$ cat src/rtl/video_timing.sv
`timescale 1ns/1ps
`default_nettype none
// ============================================================================
// Module      : video_timing
// Description : Raster timing generator (blank-first lines, visible-first
//               frames). Optional macro VIDEO_SYNC_DELAY_EN delays
//               hsync/vsync/de by SYNC_DELAY cycles.
// Revision    : 1.0 - initial release
// ============================================================================
module video_timing #(
    parameter int H_VISIBLE  = 640,
    parameter int H_FRONT    = 16,
    parameter int H_SYNC     = 96,
    parameter int H_BACK     = 48,
    parameter int V_VISIBLE  = 480,
    parameter int V_FRONT    = 10,
    parameter int V_SYNC     = 2,
    parameter int V_BACK     = 33,
    parameter bit H_SYNC_POL = 1'b0,
    parameter bit V_SYNC_POL = 1'b0,
    parameter int H_W        = 10,
    parameter int V_W        = 10,
    parameter int SYNC_DELAY = 2
) (
    input  logic           clk,
    input  logic           reset,
    output logic [H_W-1:0] h_count_o,
    output logic [V_W-1:0] v_count_o,
    output logic           v_visible_o,
    output logic           end_of_line_o,
    output logic           end_of_frame_o,
    output logic           hsync_o,
    output logic           vsync_o,
    output logic           de_o
);

    localparam int OFF_W   = H_FRONT + H_SYNC + H_BACK;
    localparam int TOTAL_W = OFF_W + H_VISIBLE;
    localparam int TOTAL_H = V_VISIBLE + V_FRONT + V_SYNC + V_BACK;

    localparam logic [H_W-1:0] H_LAST = H_W'(TOTAL_W - 1);
    localparam logic [V_W-1:0] V_LAST = V_W'(TOTAL_H - 1);

    // Window bounds carry one extra bit so an end bound equal to 2**W still fits.
    localparam logic [H_W:0] HS_START = (H_W+1)'(H_FRONT);
    localparam logic [H_W:0] HS_END   = (H_W+1)'(H_FRONT + H_SYNC);
    localparam logic [H_W:0] DE_START = (H_W+1)'(OFF_W);
    localparam logic [V_W:0] VIS_END  = (V_W+1)'(V_VISIBLE);
    localparam logic [V_W:0] VS_START = (V_W+1)'(V_VISIBLE + V_FRONT);
    localparam logic [V_W:0] VS_END   = (V_W+1)'(V_VISIBLE + V_FRONT + V_SYNC);

    if (longint'(TOTAL_W) > (longint'(1) << H_W)) begin : g_h_width_err
        $error("video_timing: TOTAL_W does not fit in H_W bits");
    end
    if (longint'(TOTAL_H) > (longint'(1) << V_W)) begin : g_v_width_err
        $error("video_timing: TOTAL_H does not fit in V_W bits");
    end
    if (SYNC_DELAY < 1 || SYNC_DELAY > 7) begin : g_delay_range_err
        $error("video_timing: SYNC_DELAY must be 1..7");
    end

    logic [H_W-1:0] h_count_q, h_count_d;
    logic [V_W-1:0] v_count_q, v_count_d;
    logic [H_W:0]   h_ext_d;
    logic [V_W:0]   v_ext_d;
    logic           v_visible_q, v_visible_d;
    logic           eol_q, eol_d;
    logic           eof_q, eof_d;
    logic           hsync_q, hsync_d;
    logic           vsync_q, vsync_d;
    logic           de_q, de_d;

    // Flags are derived from the next counter values so they register
    // alongside the counters and always describe the same cycle.
    always_comb begin
        h_count_d = h_count_q + H_W'(1);
        v_count_d = v_count_q;
        if (h_count_q == H_LAST) begin
            h_count_d = '0;
            v_count_d = (v_count_q == V_LAST) ? '0 : v_count_q + V_W'(1);
        end
        h_ext_d     = {1'b0, h_count_d};
        v_ext_d     = {1'b0, v_count_d};
        v_visible_d = (v_ext_d < VIS_END);
        eol_d       = (h_count_d == H_LAST);
        eof_d       = eol_d && (v_count_d == V_LAST);
        hsync_d     = ((h_ext_d >= HS_START) && (h_ext_d < HS_END)) ? H_SYNC_POL : !H_SYNC_POL;
        vsync_d     = ((v_ext_d >= VS_START) && (v_ext_d < VS_END)) ? V_SYNC_POL : !V_SYNC_POL;
        de_d        = v_visible_d && (h_ext_d >= DE_START);
    end

    always_ff @(posedge clk) begin
        if (reset) begin
            h_count_q   <= '0;
            v_count_q   <= '0;
            v_visible_q <= 1'b1;
            eol_q       <= 1'b0;
            eof_q       <= 1'b0;
            hsync_q     <= !H_SYNC_POL;
            vsync_q     <= !V_SYNC_POL;
            de_q        <= 1'b0;
        end else begin
            h_count_q   <= h_count_d;
            v_count_q   <= v_count_d;
            v_visible_q <= v_visible_d;
            eol_q       <= eol_d;
            eof_q       <= eof_d;
            hsync_q     <= hsync_d;
            vsync_q     <= vsync_d;
            de_q        <= de_d;
        end
    end

    assign h_count_o      = h_count_q;
    assign v_count_o      = v_count_q;
    assign v_visible_o    = v_visible_q;
    assign end_of_line_o  = eol_q;
    assign end_of_frame_o = eof_q;

`ifdef VIDEO_SYNC_DELAY_EN
    // Each stage holds {hsync, vsync, de}; strobes and counters bypass it.
    logic [2:0] sync_pipe_q [SYNC_DELAY];

    always_ff @(posedge clk) begin
        if (reset) begin
            for (int i = 0; i < SYNC_DELAY; i++) begin
                sync_pipe_q[i] <= {!H_SYNC_POL, !V_SYNC_POL, 1'b0};
            end
        end else begin
            sync_pipe_q[0] <= {hsync_q, vsync_q, de_q};
            for (int i = 1; i < SYNC_DELAY; i++) begin
                sync_pipe_q[i] <= sync_pipe_q[i-1];
            end
        end
    end

    assign hsync_o = sync_pipe_q[SYNC_DELAY-1][2];
    assign vsync_o = sync_pipe_q[SYNC_DELAY-1][1];
    assign de_o    = sync_pipe_q[SYNC_DELAY-1][0];
`else
    assign hsync_o = hsync_q;
    assign vsync_o = vsync_q;
    assign de_o    = de_q;
`endif

endmodule
`default_nettype wire
$ cat config.mk
export PLATFORM = ihp-sg13g2
export DESIGN_NAME = video_timing
export DESIGN_NICKNAME = d
export VERILOG_FILES = /design/src/rtl/video_timing.sv
export SDC_FILE = /design/constraint.sdc
export NUM_CORES = 1
export LEC_CHECK = 0
export BUFFER_PORTS_ARGS = -buffer_cell sg13g2_buf_2
export CAP_MARGIN = 30
export CORE_MARGIN = 18
export CORE_UTILIZATION = 29
export CTS_BUF_LIST = sg13g2_buf_16
export CTS_CLUSTER_SIZE = 8
export DETAILED_ROUTE_END_ITERATION = 12
export GPL_ROUTABILITY_DRIVEN = 0
export GPL_TIMING_DRIVEN = 0
export PLACE_DENSITY = 0.59
export SETUP_SLACK_MARGIN = 0.4
export SLEW_MARGIN = 10
export SYNTH_ARGS = -nofsm -noshare
export SYNTH_HDL_FRONTEND = slang
export SYNTH_SLANG_ARGS = --single-unit
$ cat constraint.sdc
create_clock -name clk -period 1.9 [get_ports clk]
set_input_delay 0.285 -clock clk [delete_from_list [all_inputs] [get_ports clk]]
set_output_delay 0.285 -clock clk [all_outputs]
set_load 0.02 [all_outputs]
Word level (Yosys, flattened, before mapping)
Index checks and enable logic that the tools add are counted.
{"block": "classes", "n_addsub": 2, "mul": 0, "div_mod_pow": 0, "n_lt_le_gt_ge": 6, "eq_ne": 4, "shifts": 0, "muxes": 5, "n_bitwise": 0, "n_reduce_logical": 4}
{"op": "10-bit equality test, second input constant", "n": 4}
{"op": "10-bit 2-to-1 mux", "n": 3}
{"op": "10-bit by 1-bit adder with 10-bit output, second input constant", "n": 2}
{"op": "10-bit by 9-bit < comparator with 1-bit output, second input constant", "n": 2}
{"op": "10-bit by 5-bit >= comparator with 1-bit output, second input constant", "n": 1}
{"op": "10-bit by 8-bit >= comparator with 1-bit output, second input constant", "n": 1}
{"op": "10-bit by 9-bit >= comparator with 1-bit output, second input constant", "n": 1}
{"op": "10-bit by 7-bit < comparator with 1-bit output, second input constant", "n": 1}
{"op": "1-bit logical AND", "n": 4}
{"op": "1-bit 2-to-1 mux", "n": 2}
{"block": "totals", "ff_bits": 26, "latchBits": 0, "mem_bits_rw": 0, "mem_bits_ro": 0, "in_bits": 2, "out_inout_bits": 26, "word_cells": 29, "n_memories": 0}

Longest topological paths before layout
Gate-level depths: netlist of run 1.
{"block": "logic_depth", "word_depth": 6, "ltp_mapped": 7, "ltp_nobuf": 5}

Least setup slack after synthesis of run 1
OpenSTA, ideal clock, no wires.
{"block": "synth_path", "path_type": "register to register", "startpoint": "reg h_count_q[1] (netlist: h_count_o[1])", "endpoint": "reg vsync_q (netlist: vsync_o)", "setup_time_ns": 0.134, "t_arrival_ns": 1.263, "t_required_ns": 1.766, "path_slack_ns": 0.503, "stages_incl_launch_ff": 6, "path_buffers": 0, "period_less_slack_ns": 1.397, "cell_sequence": "dfrbpq_1 nand4_1 nor4_2 nand4_1 a221oi_1 nand4_1"}
{"block": "synth_via", "elab_chain_len": 5, "elab_cells_between_ends": 6, "classes_between": "order compare: 2; eq/ne: 1; mux: 2; reduce/logical: 1"}
{"item": "start, declared", "line": "62", "source": "logic [H_W-1:0] h_count_q, h_count_d;"}
{"item": "start signal, assigned", "line": "103", "source": "h_count_q <= h_count_d;"}
{"item": "10-bit equality test *", "line": "78", "source": "if (h_count_q == H_LAST) begin"}
{"item": "10-bit 2-to-1 mux *", "line": "78"}
{"item": "10-bit by 9-bit >= comparator with 1-bit output or 10-bit by 9-bit < comparator with 1-bit output (tied branches)", "line": "88", "source": "vsync_d = ((v_ext_d >= VS_START) && (v_ext_d < VS_END)) ? V_SYNC_POL : !V_SYNC_POL;"}
{"item": "1-bit logical AND *", "line": "88"}
{"item": "1-bit 2-to-1 mux *", "line": "88"}
{"item": "end signal, assigned", "line": "100", "source": "vsync_q <= !V_SYNC_POL;"}
{"item": "end signal, assigned", "line": "109", "source": "vsync_q <= vsync_d;"}
{"item": "end, declared", "line": "70", "source": "logic vsync_q, vsync_d;"}
Every way passes the cells marked *; elsewhere a longest branch is shown, timed or not.
A chain may end at the register's enable or synchronous reset.

Worst setup path in the final report of run 1
{"block": "layout_path", "startpoint": "reg h_count_q[7] (netlist: h_count_o[7])", "endpoint": "reg v_visible_q (netlist: v_visible_o)"}
{"block": "layout_via", "elab_chain_len": 3}
{"item": "10-bit equality test", "line": "78"}
{"item": "10-bit 2-to-1 mux", "line": "78"}
{"item": "10-bit by 9-bit < comparator with 1-bit output", "line": "84", "source": "v_visible_d = (v_ext_d < VIS_END);"}
{"item": "end signal, assigned", "line": "105", "source": "v_visible_q <= v_visible_d;"}
{"item": "end, declared", "line": "66", "source": "logic v_visible_q, v_visible_d;"}
Every way passes these cells.

==> tab_implementation.tex, run 1 <==
\begin{tabular}{lr}
\hline
Metric & Value \\
\hline
\multicolumn{2}{l}{\textbf{Floorplanning}} \\
Horizontal extent of the die & between 100 and 150 um \\
Initial core utilization & between 20\% and 30\% \\
Die area & $\sim$17,000 um2 \\
Top Ports & 28 \\
N\_taps & 0 \\
Die Y & around 130 um \\
Row count & 25 \\
Floorplan Core Area & roughly 9000 um2 \\
\multicolumn{2}{l}{\textbf{STA}} \\
Max frequency & between 700 and 800 MHz \\
Total Negative Setup Slacks & 0 ps \\
Pins over their slew limit & 0 \\
Worst-Margin Slew & 318 ps \\
Max-fanout violation count & 0 \\
Clock Skew & approximately 1.9 ps \\
Hold Violations, Final & 0 \\
Final critical delay including setup and external delays & 1430 ps \\
Fraction of the cycle the final worst path needs & between 70 and 80\% \\
Number of endpoints failing setup at the final stage & 0 \\
Hold Slack & roughly 350 ps \\
Setup repair after global routing missed its margin & true \\
Tightest slew margin relative to the limit & 87.3\% \\
Minimum setup slack in the final design & roughly 470 ps \\
\multicolumn{2}{l}{\textbf{Synth}} \\
Most instantiated cells after synthesis & 26 x dfrbpq\_1, 21 x nor2\_1, 15 x a21oi\_1, 11 x nand2\_1, 10 x o21ai\_1 \\
Post-synthesis simple-gate area fraction & a little under a third \\
Complex-gate fraction of the synthesized area & between 10\% and 20\% \\
Yosys top cell area share & 48.2\% \\
Cell accounting for the most synthesized area & dfrbpq\_1 \\
Average footprint of a synthesized cell & $\sim$16 um2 \\
Largest family of logic cells by synthesized area & simple AND/OR/NAND/NOR gates \\
Count of distinct cell types in the synthesized netlist & 26 \\
Parity-gate share of the synthesized area counting xor and xnor cells & $\sim$6.0\% \\
Number of storage elements in the synthesis netlist & 26 \\
Most frequently used cell type in the post-synthesis netlist & dfrbpq\_1 \\
Ranking of synthesized cells by area & dfrbpq\_1 48\%, nor2\_1 5.8\%, a21oi\_1 5.2\%, xor2\_1 3.8\%, nand4\_1 3.7\% \\
Number of instances in the synthesized netlist & between 150 and 200 \\
Multiplexer area fraction after synthesis & 0\% \\
Sequential element share of the synthesized area & between 40\% and 50\% \\
Post-synth top flop & dfrbpq\_1 \\
Post-synth design cell area & 2640 um2 \\
Synth warnings & 1 \\
\multicolumn{2}{l}{\textbf{Layout}} \\
Layout net count & between 200 and 250 \\
Growth of design area from synthesis to finish & 32.2\% \\
Final core utilization & between 30\% and 40\% \\
Final non-filler cell area & 3490 um2 \\
Ratio of cells with drive above 1 in the final layout & 18.6\% \\
Antenna diode count & 0 \\
Number of standard cells in the final layout excluding fillers & around 240 \\
\multicolumn{2}{l}{\textbf{Pwr}} \\
Areal power density over the cells & 382 nW/um2 \\
Power, Total & 1.33 mW \\
Maximum resistive drop on vdd & between 4000 and 5000 uV \\
Leakage power figure & 360 nW \\
\multicolumn{2}{l}{\textbf{Clock tree}} \\
TritonCTS buffer count & 5 \\
Max H-tree Level & 2 \\
CTS tree & built \\
Clock-pin transition on the worst setup and hold timing paths & around 20 ps \\
CTS root buf & buf\_16 \\
Clock Path Buffers & 2 \\
Number of clock sinks & 26 \\
Clk Latency, worst-skew pair & 130 ps \\
\multicolumn{2}{l}{\textbf{Worst setup path}} \\
CP Launch Type & flip-flop \\
Reg2Reg Depth & 9 \\
Logic depth of the worst path, buffers included & 9 \\
Ordered cell list for the critical path & buf\_2, buf\_8, nand3b\_1, buf\_2, or4\_1, nor4\_2, buf\_1, a21o\_1, o21ai\_1 \\
Arrival time of data at the critical path endpoint & $\sim$1400 ps \\
Required time worst endpoint & 1910 ps \\
Endpoint type of the worst setup path & flip-flop \\
Master of the slowest instance on the critical path & or4\_1 \\
Maximum net fanout on the critical path & 8 \\
Start-to-end type of the worst setup path & flip-flop to flip-flop \\
Worst path most repeated cell & buf\_2 \\
Highest cell delay on the worst timing path & about 240 ps \\
Total buffers and inverters traversed by the critical path & 4 \\
Worst path top cell family by delay & simple AND/OR/NAND/NOR gates \\
\multicolumn{2}{l}{\textbf{Routing}} \\
Final routed wirelength across all metal layers & roughly 5.3 mm \\
Detailed-route wire length per cell & about 22 um \\
Total via count after detailed routing & approximately 1,400 \\
First-iteration detailed-routing DRC count & just under 70 \\
Number of remaining DRC errors & 0 \\
Number of antenna-violating nets in the routed design & 0 \\
Vias per Instance & around 5.6 \\
TritonRoute pass-1 iters & 4 \\
\multicolumn{2}{l}{\textbf{GRT}} \\
Antenna violations before repair & 0 \\
Global-route usage over all layers & about 4.4\% \\
First-pass GRT wire length & roughly 8.4 mm \\
Number of global-route vias before repair & about 1,300 \\
Leftover overflow at the end of global routing & 0 \\
Largest net degree at the start of global routing & 9 \\
\multicolumn{2}{l}{\textbf{Min path}} \\
Hold Path Stages & 2 \\
Tightest Hold Check Type & flip-flop to flip-flop \\
\multicolumn{2}{l}{\textbf{Placed design}} \\
Total half-perimeter wirelength after legalization and detailed placement & $\sim$4.0 mm \\
Placed Instances & between 200 and 250 \\
I/O Buffers & 27 \\
Worst setup slack after placement & about 200 ps \\
Area of placed instances & approximately 3100 um2 \\
\multicolumn{2}{l}{\textbf{Run status}} \\
Run status & finished, final reports clean \\
\multicolumn{2}{l}{\textbf{Flow run}} \\
\# Max-Cap Violations & 0 \\
\hline
\end{tabular}
[worst min-delay path: cells and delay by family, from the launching register on]
kind / cells / cell delay, ps
flip-flops: 1 / 180
AND/OR/NAND/NOR: 2 / 90
[state kept, by name, summed over array words and instances, names as in the netlist]
register        flops
end_of_frame_o      1
v_visible_o         1
hsync_o             1
v_count_o          10
de_o                1
vsync_o             1
h_count_o          10
end_of_line_o       1
[layout by cell type, fill, tap and decap left out, types with 8 or more instances in the layout]
cell type and n:
dfrbpq_1 26, buf_2 32, o21ai_1 10, a21oi_1 14, nand4_1 9, nor3_1 8
tiehi 26, nand2_1 11, nor2_1 21, and2_1 9, buf_1 17
[metal layers]
layer / vias up / GRT usage, % / routed length [um]
Metal5: - / 0 / 0
Metal1: 741 / - / -
Metal3: 20 / 6.83 / 2290
Metal4: 0 / 0 / 94
Metal2: 597 / 11.2 / 2930
[final timing paths]
path         slack [ps]          end    startpoint
max                 470  v_visible_o  h_count_o[7]
min                 350      vsync_o  v_count_o[2]
max reg2reg         470  v_visible_o  h_count_o[7]
min reg2reg         350      vsync_o  v_count_o[2]
[cell families (layout without fill, tap and decap cells)]
logic type | Yosys count | in the layout
simple gates | 85 | 85
buf+inv | 14 | 65
xor+xnor | 11 | 11
compound gates | 29 | 29
other cells | 1 | 26
flops | 26 | 26
[repair_timing]
item,CTS,global route
hold buffers,0,0
pin swaps,3,5
endpoints found under the setup margin,9,9
resized for setup,5,9
setup buffers,5,5
[layout make-up]
cell class	count	area [um2]
Buffer	8	61.7
Clock buffer	5	227
Clock inverter	2	10.9
Fill cell	574	5490
Inverter	6	34.5
Multi-Input combinational cell	125	1280
Sequential cell	26	1270
Tie cell	26	189
Timing Repair Buffer	44	414
[report_power, final]
| part | internal, mW | switching (mW) |
|---|---|---|
| Clock | 0.386 | 0.164 |
| Sequential | 0.741 | 0.00709 |
| Combinational | 0.0115 | 0.0229 |
| Total | 1.14 | 0.194 |
(Power assumes the default switching activity.)
==> run 2, diff against run 1 <==
- ABC_AREA: default -> 1
- clock period: 1.9 -> 1.46 ns (I/O delays scaled with it)
==> tab_implementation.tex, run 2 <==
\begin{tabular}{lr}
\hline
Metric & Value \\
\hline
\multicolumn{2}{l}{\textbf{STA}} \\
Hold Slack & 296 ps \\
Number of endpoints failing setup at the final stage & 7 \\
Tightest slew margin relative to the limit & about nine tenths \\
Final critical delay including setup and external delays & around 1500 ps \\
Worst-Margin Slew & approximately 230 ps \\
Max-fanout violation count & 0 \\
Clock Skew & 1.78 ps \\
Fraction of the cycle the final worst path needs & 103\% \\
Hold Violations, Final & 0 \\
Max frequency & between 600 and 700 MHz \\
Pins over their slew limit & 0 \\
Setup repair after global routing missed its margin & true \\
Minimum setup slack in the final design & -45.9 ps \\
\multicolumn{2}{l}{\textbf{Floorplanning}} \\
Row count & 23 \\
N\_taps & 0 \\
Die Y & $\sim$130 um \\
Die area & 16,200 um2 \\
Initial core utilization & 30.6\% \\
Top Ports & 28 \\
Floorplan Core Area & around 7900 um2 \\
Horizontal extent of the die & 127 um \\
\multicolumn{2}{l}{\textbf{Worst setup path}} \\
Ordered cell list for the critical path & nand3\_1, nor2b\_2, nand4\_1, buf\_2, inv\_2, nand2\_2, buf\_1, buf\_1, buf\_1, buf\_1, buf\_1, buf\_1, buf\_2, nand2\_2, a21oi\_2 \\
Reg2reg start & h\_count\_o[2] \\
Critical register-to-register path endpoint & v\_count\_o[4] \\
Arrival time of data at the critical path endpoint & around 1500 ps \\
Timing endpoint of the critical path & v\_count\_o[4] \\
CP Launch Type & flip-flop \\
Endpoint type of the worst setup path & flip-flop \\
Maximum net fanout on the critical path & 5 \\
FF-to-FF setup slack & -50 ps \\
Worst path most repeated cell & buf\_1 \\
Master of the slowest instance on the critical path & nand4\_1 \\
Required time worst endpoint & 1470 ps \\
Start-to-end type of the worst setup path & flip-flop to flip-flop \\
Highest cell delay on the worst timing path & roughly 210 ps \\
Reg2Reg Depth & 15 \\
Source of the critical timing path & h\_count\_o[2] \\
\multicolumn{2}{l}{\textbf{Synth}} \\
Most instantiated cells after synthesis & 38 x nand2\_1, 32 x nor2\_1, 26 x dfrbpq\_1, 23 x inv\_1, 9 x nand3\_1 \\
Yosys top cell area share & between 50\% and 60\% \\
Cell accounting for the most synthesized area & dfrbpq\_1 \\
Synth warnings & 1 \\
Sequential element share of the synthesized area & 52.7\% \\
Number of storage elements in the synthesis netlist & 26 \\
Post-synth top flop & dfrbpq\_1 \\
Post-synth design cell area & 2420 um2 \\
Most frequently used cell type in the post-synthesis netlist & nand2\_1 \\
Average footprint of a synthesized cell & around 14 um2 \\
Number of instances in the synthesized netlist & about 170 \\
Count of distinct cell types in the synthesized netlist & 22 \\
Ranking of synthesized cells by area & dfrbpq\_1 53\%, nand2\_1 11\%, nor2\_1 9.6\%, inv\_1 5.2\%, nand3\_1 3.4\% \\
\multicolumn{2}{l}{\textbf{Routing}} \\
Final routed wirelength across all metal layers & $\sim$5.5 mm \\
Detailed-route wire length per cell & 19.2 um \\
Vias per Instance & slightly below 5 \\
First-iteration detailed-routing DRC count & 87 \\
Number of remaining DRC errors & 0 \\
Total via count after detailed routing & roughly 1,400 \\
Number of antenna-violating nets in the routed design & 0 \\
TritonRoute pass-1 iters & 4 \\
\multicolumn{2}{l}{\textbf{Clock tree}} \\
CTS tree & built \\
Number of clock sinks & 26 \\
TritonCTS buffer count & 5 \\
Clock Path Buffers & 2 \\
Clock-pin transition on the worst setup and hold timing paths & $\sim$20 ps \\
CTS root buf & buf\_16 \\
Max H-tree Level & 2 \\
Clk Latency, worst-skew pair & around 140 ps \\
\multicolumn{2}{l}{\textbf{Layout}} \\
Final non-filler cell area & approximately 3700 um2 \\
Ratio of cells with drive above 1 in the final layout & between 30\% and 40\% \\
Most used cells in the layout excluding fill and tap cells & 48 x buf\_1, 36 x buf\_2, 26 x tiehi, 23 x inv\_1, 22 x nand2\_2 \\
Most common cell after layout, fill and taps aside & buf\_1 \\
Growth of design area from synthesis to finish & 53.6\% \\
Layout net count & 285 \\
Antenna diode count & 0 \\
\multicolumn{2}{l}{\textbf{Min path}} \\
Tightest Hold Check Type & flip-flop to flip-flop \\
\multicolumn{2}{l}{\textbf{Pwr}} \\
Maximum resistive drop on vdd & between 4000 and 5000 uV \\
Leakage power figure & $\sim$280 nW \\
Areal power density over the cells & 462 nW/um2 \\
\multicolumn{2}{l}{\textbf{GRT}} \\
Antenna violations before repair & 0 \\
First-pass GRT wire length & a little under 8 mm \\
Global-route usage over all layers & roughly 4.5\% \\
Largest net degree at the start of global routing & 9 \\
Number of global-route vias before repair & about 1,300 \\
Leftover overflow at the end of global routing & 0 \\
\multicolumn{2}{l}{\textbf{Placed design}} \\
I/O Buffers & 26 \\
Total half-perimeter wirelength after legalization and detailed placement & around 3.4 mm \\
Area of placed instances & approximately 2900 um2 \\
Worst setup slack after placement & -168 ps \\
\multicolumn{2}{l}{\textbf{Run status}} \\
Run status & complete, but fails checks \\
Failing checks & negative setup slack \\
\multicolumn{2}{l}{\textbf{Flow run}} \\
\# Max-Cap Violations & 0 \\
\hline
\end{tabular}
run 2: cell types whose count changed after synthesis, moves of 7 or more:
cell and delta:
o21ai_1 -9, xor2_1 -7, inv_1 +17, a21oi_1 -12, nor2_1 +11, nand2_1 +27
run 2: cell type report:
class | instances | area (um2)
Buffer | 2 | 14.5
Clock buffer | 5 | 227
Clock inverter | 3 | 16.3
Fill cell | 487 | 4170
Inverter | 23 | 134
Multi-Input combinational cell | 117 | 1180
Sequential cell | 26 | 1290
Tie cell | 26 | 189
Timing Repair Buffer | 82 | 660
run 2: per-layer routing:
metal | wire (um) | global-route usage [%] | up-vias
Metal5 | 0 | 0 | -
Metal2 | 3110 | 11.7 | 591
Metal4 | 134 | 0 | 0
Metal3 | 2220 | 6.91 | 29
Metal1 | - | - | 755
run 2: kinds of logic after synthesis:
| logic type | count (synthesis) | share of synthesized area [%] |
|---|---|---|
| buffers and inverters | 25 | 5.78 |
| and+or+nand+nor | 109 | 37.4 |
| AOI/OAI and AO/OA | 5 | 2.03 |
| other | 1 | 0.300 |
| DFF | 26 | 52.7 |
| xor gates and xnor gates | 3 | 1.80 |
run 2: worst max-delay path: cells and delay by family (launching register included):
kind / cells / cell delay, ps
buffers and inverters: 9 / 620
AND/OR/NAND/NOR: 5 / 550
flip-flops: 1 / 180
AO/OA/AOI/OAI: 1 / 30
run 2: metrics by stage:
| stage | total power [mW] | TNS [ps] | utilization (%) | std cells |
|---|---|---|---|---|
| finish | 1.72 | -170 | 47.1 | 284 |
| global route | 1.77 | -1340 | 47.1 | 284 |
| CTS | 1.73 | 0 | 44.2 | 271 |
| detailed placement | 1.00 | -650 | 36.5 | 221 |
| global placement | 1.00 | -563 | 36.4 | 220 |
| floorplan | 0.992 | 0 | - | 194 |
run 2: worst min path at each step:
stage	from	end	slack (ps)	depth (start not counted)
global placement	h_count_o[1]	h_count_o[1]	310	2
detailed placement	h_count_o[3]	h_count_o[3]	320	2
floorplan	h_count_o[3]	h_count_o[3]	330	2
finish	h_count_o[0]	h_count_o[0]	300	1
CTS	h_count_o[0]	h_count_o[0]	290	1
global route	h_count_o[0]	h_count_o[0]	320	1
run 2: repair_timing:
item | in CTS | in global routing
setup buffers | 42 | 13
resized for setup | 19 | 35
endpoints found under the hold margin | 0 | 0
hold buffers | 0 | 0
pin swaps | 14 | 15
setup endpoints to repair | 19 | 21
run 2: power by group:
part / switching, mW / total (mW) / internal (mW)
combinational: 0.0241 / 0.0336 / 0.00945
clock: 0.213 / 0.718 / 0.505
sequential: 0.00291 / 0.965 / 0.963
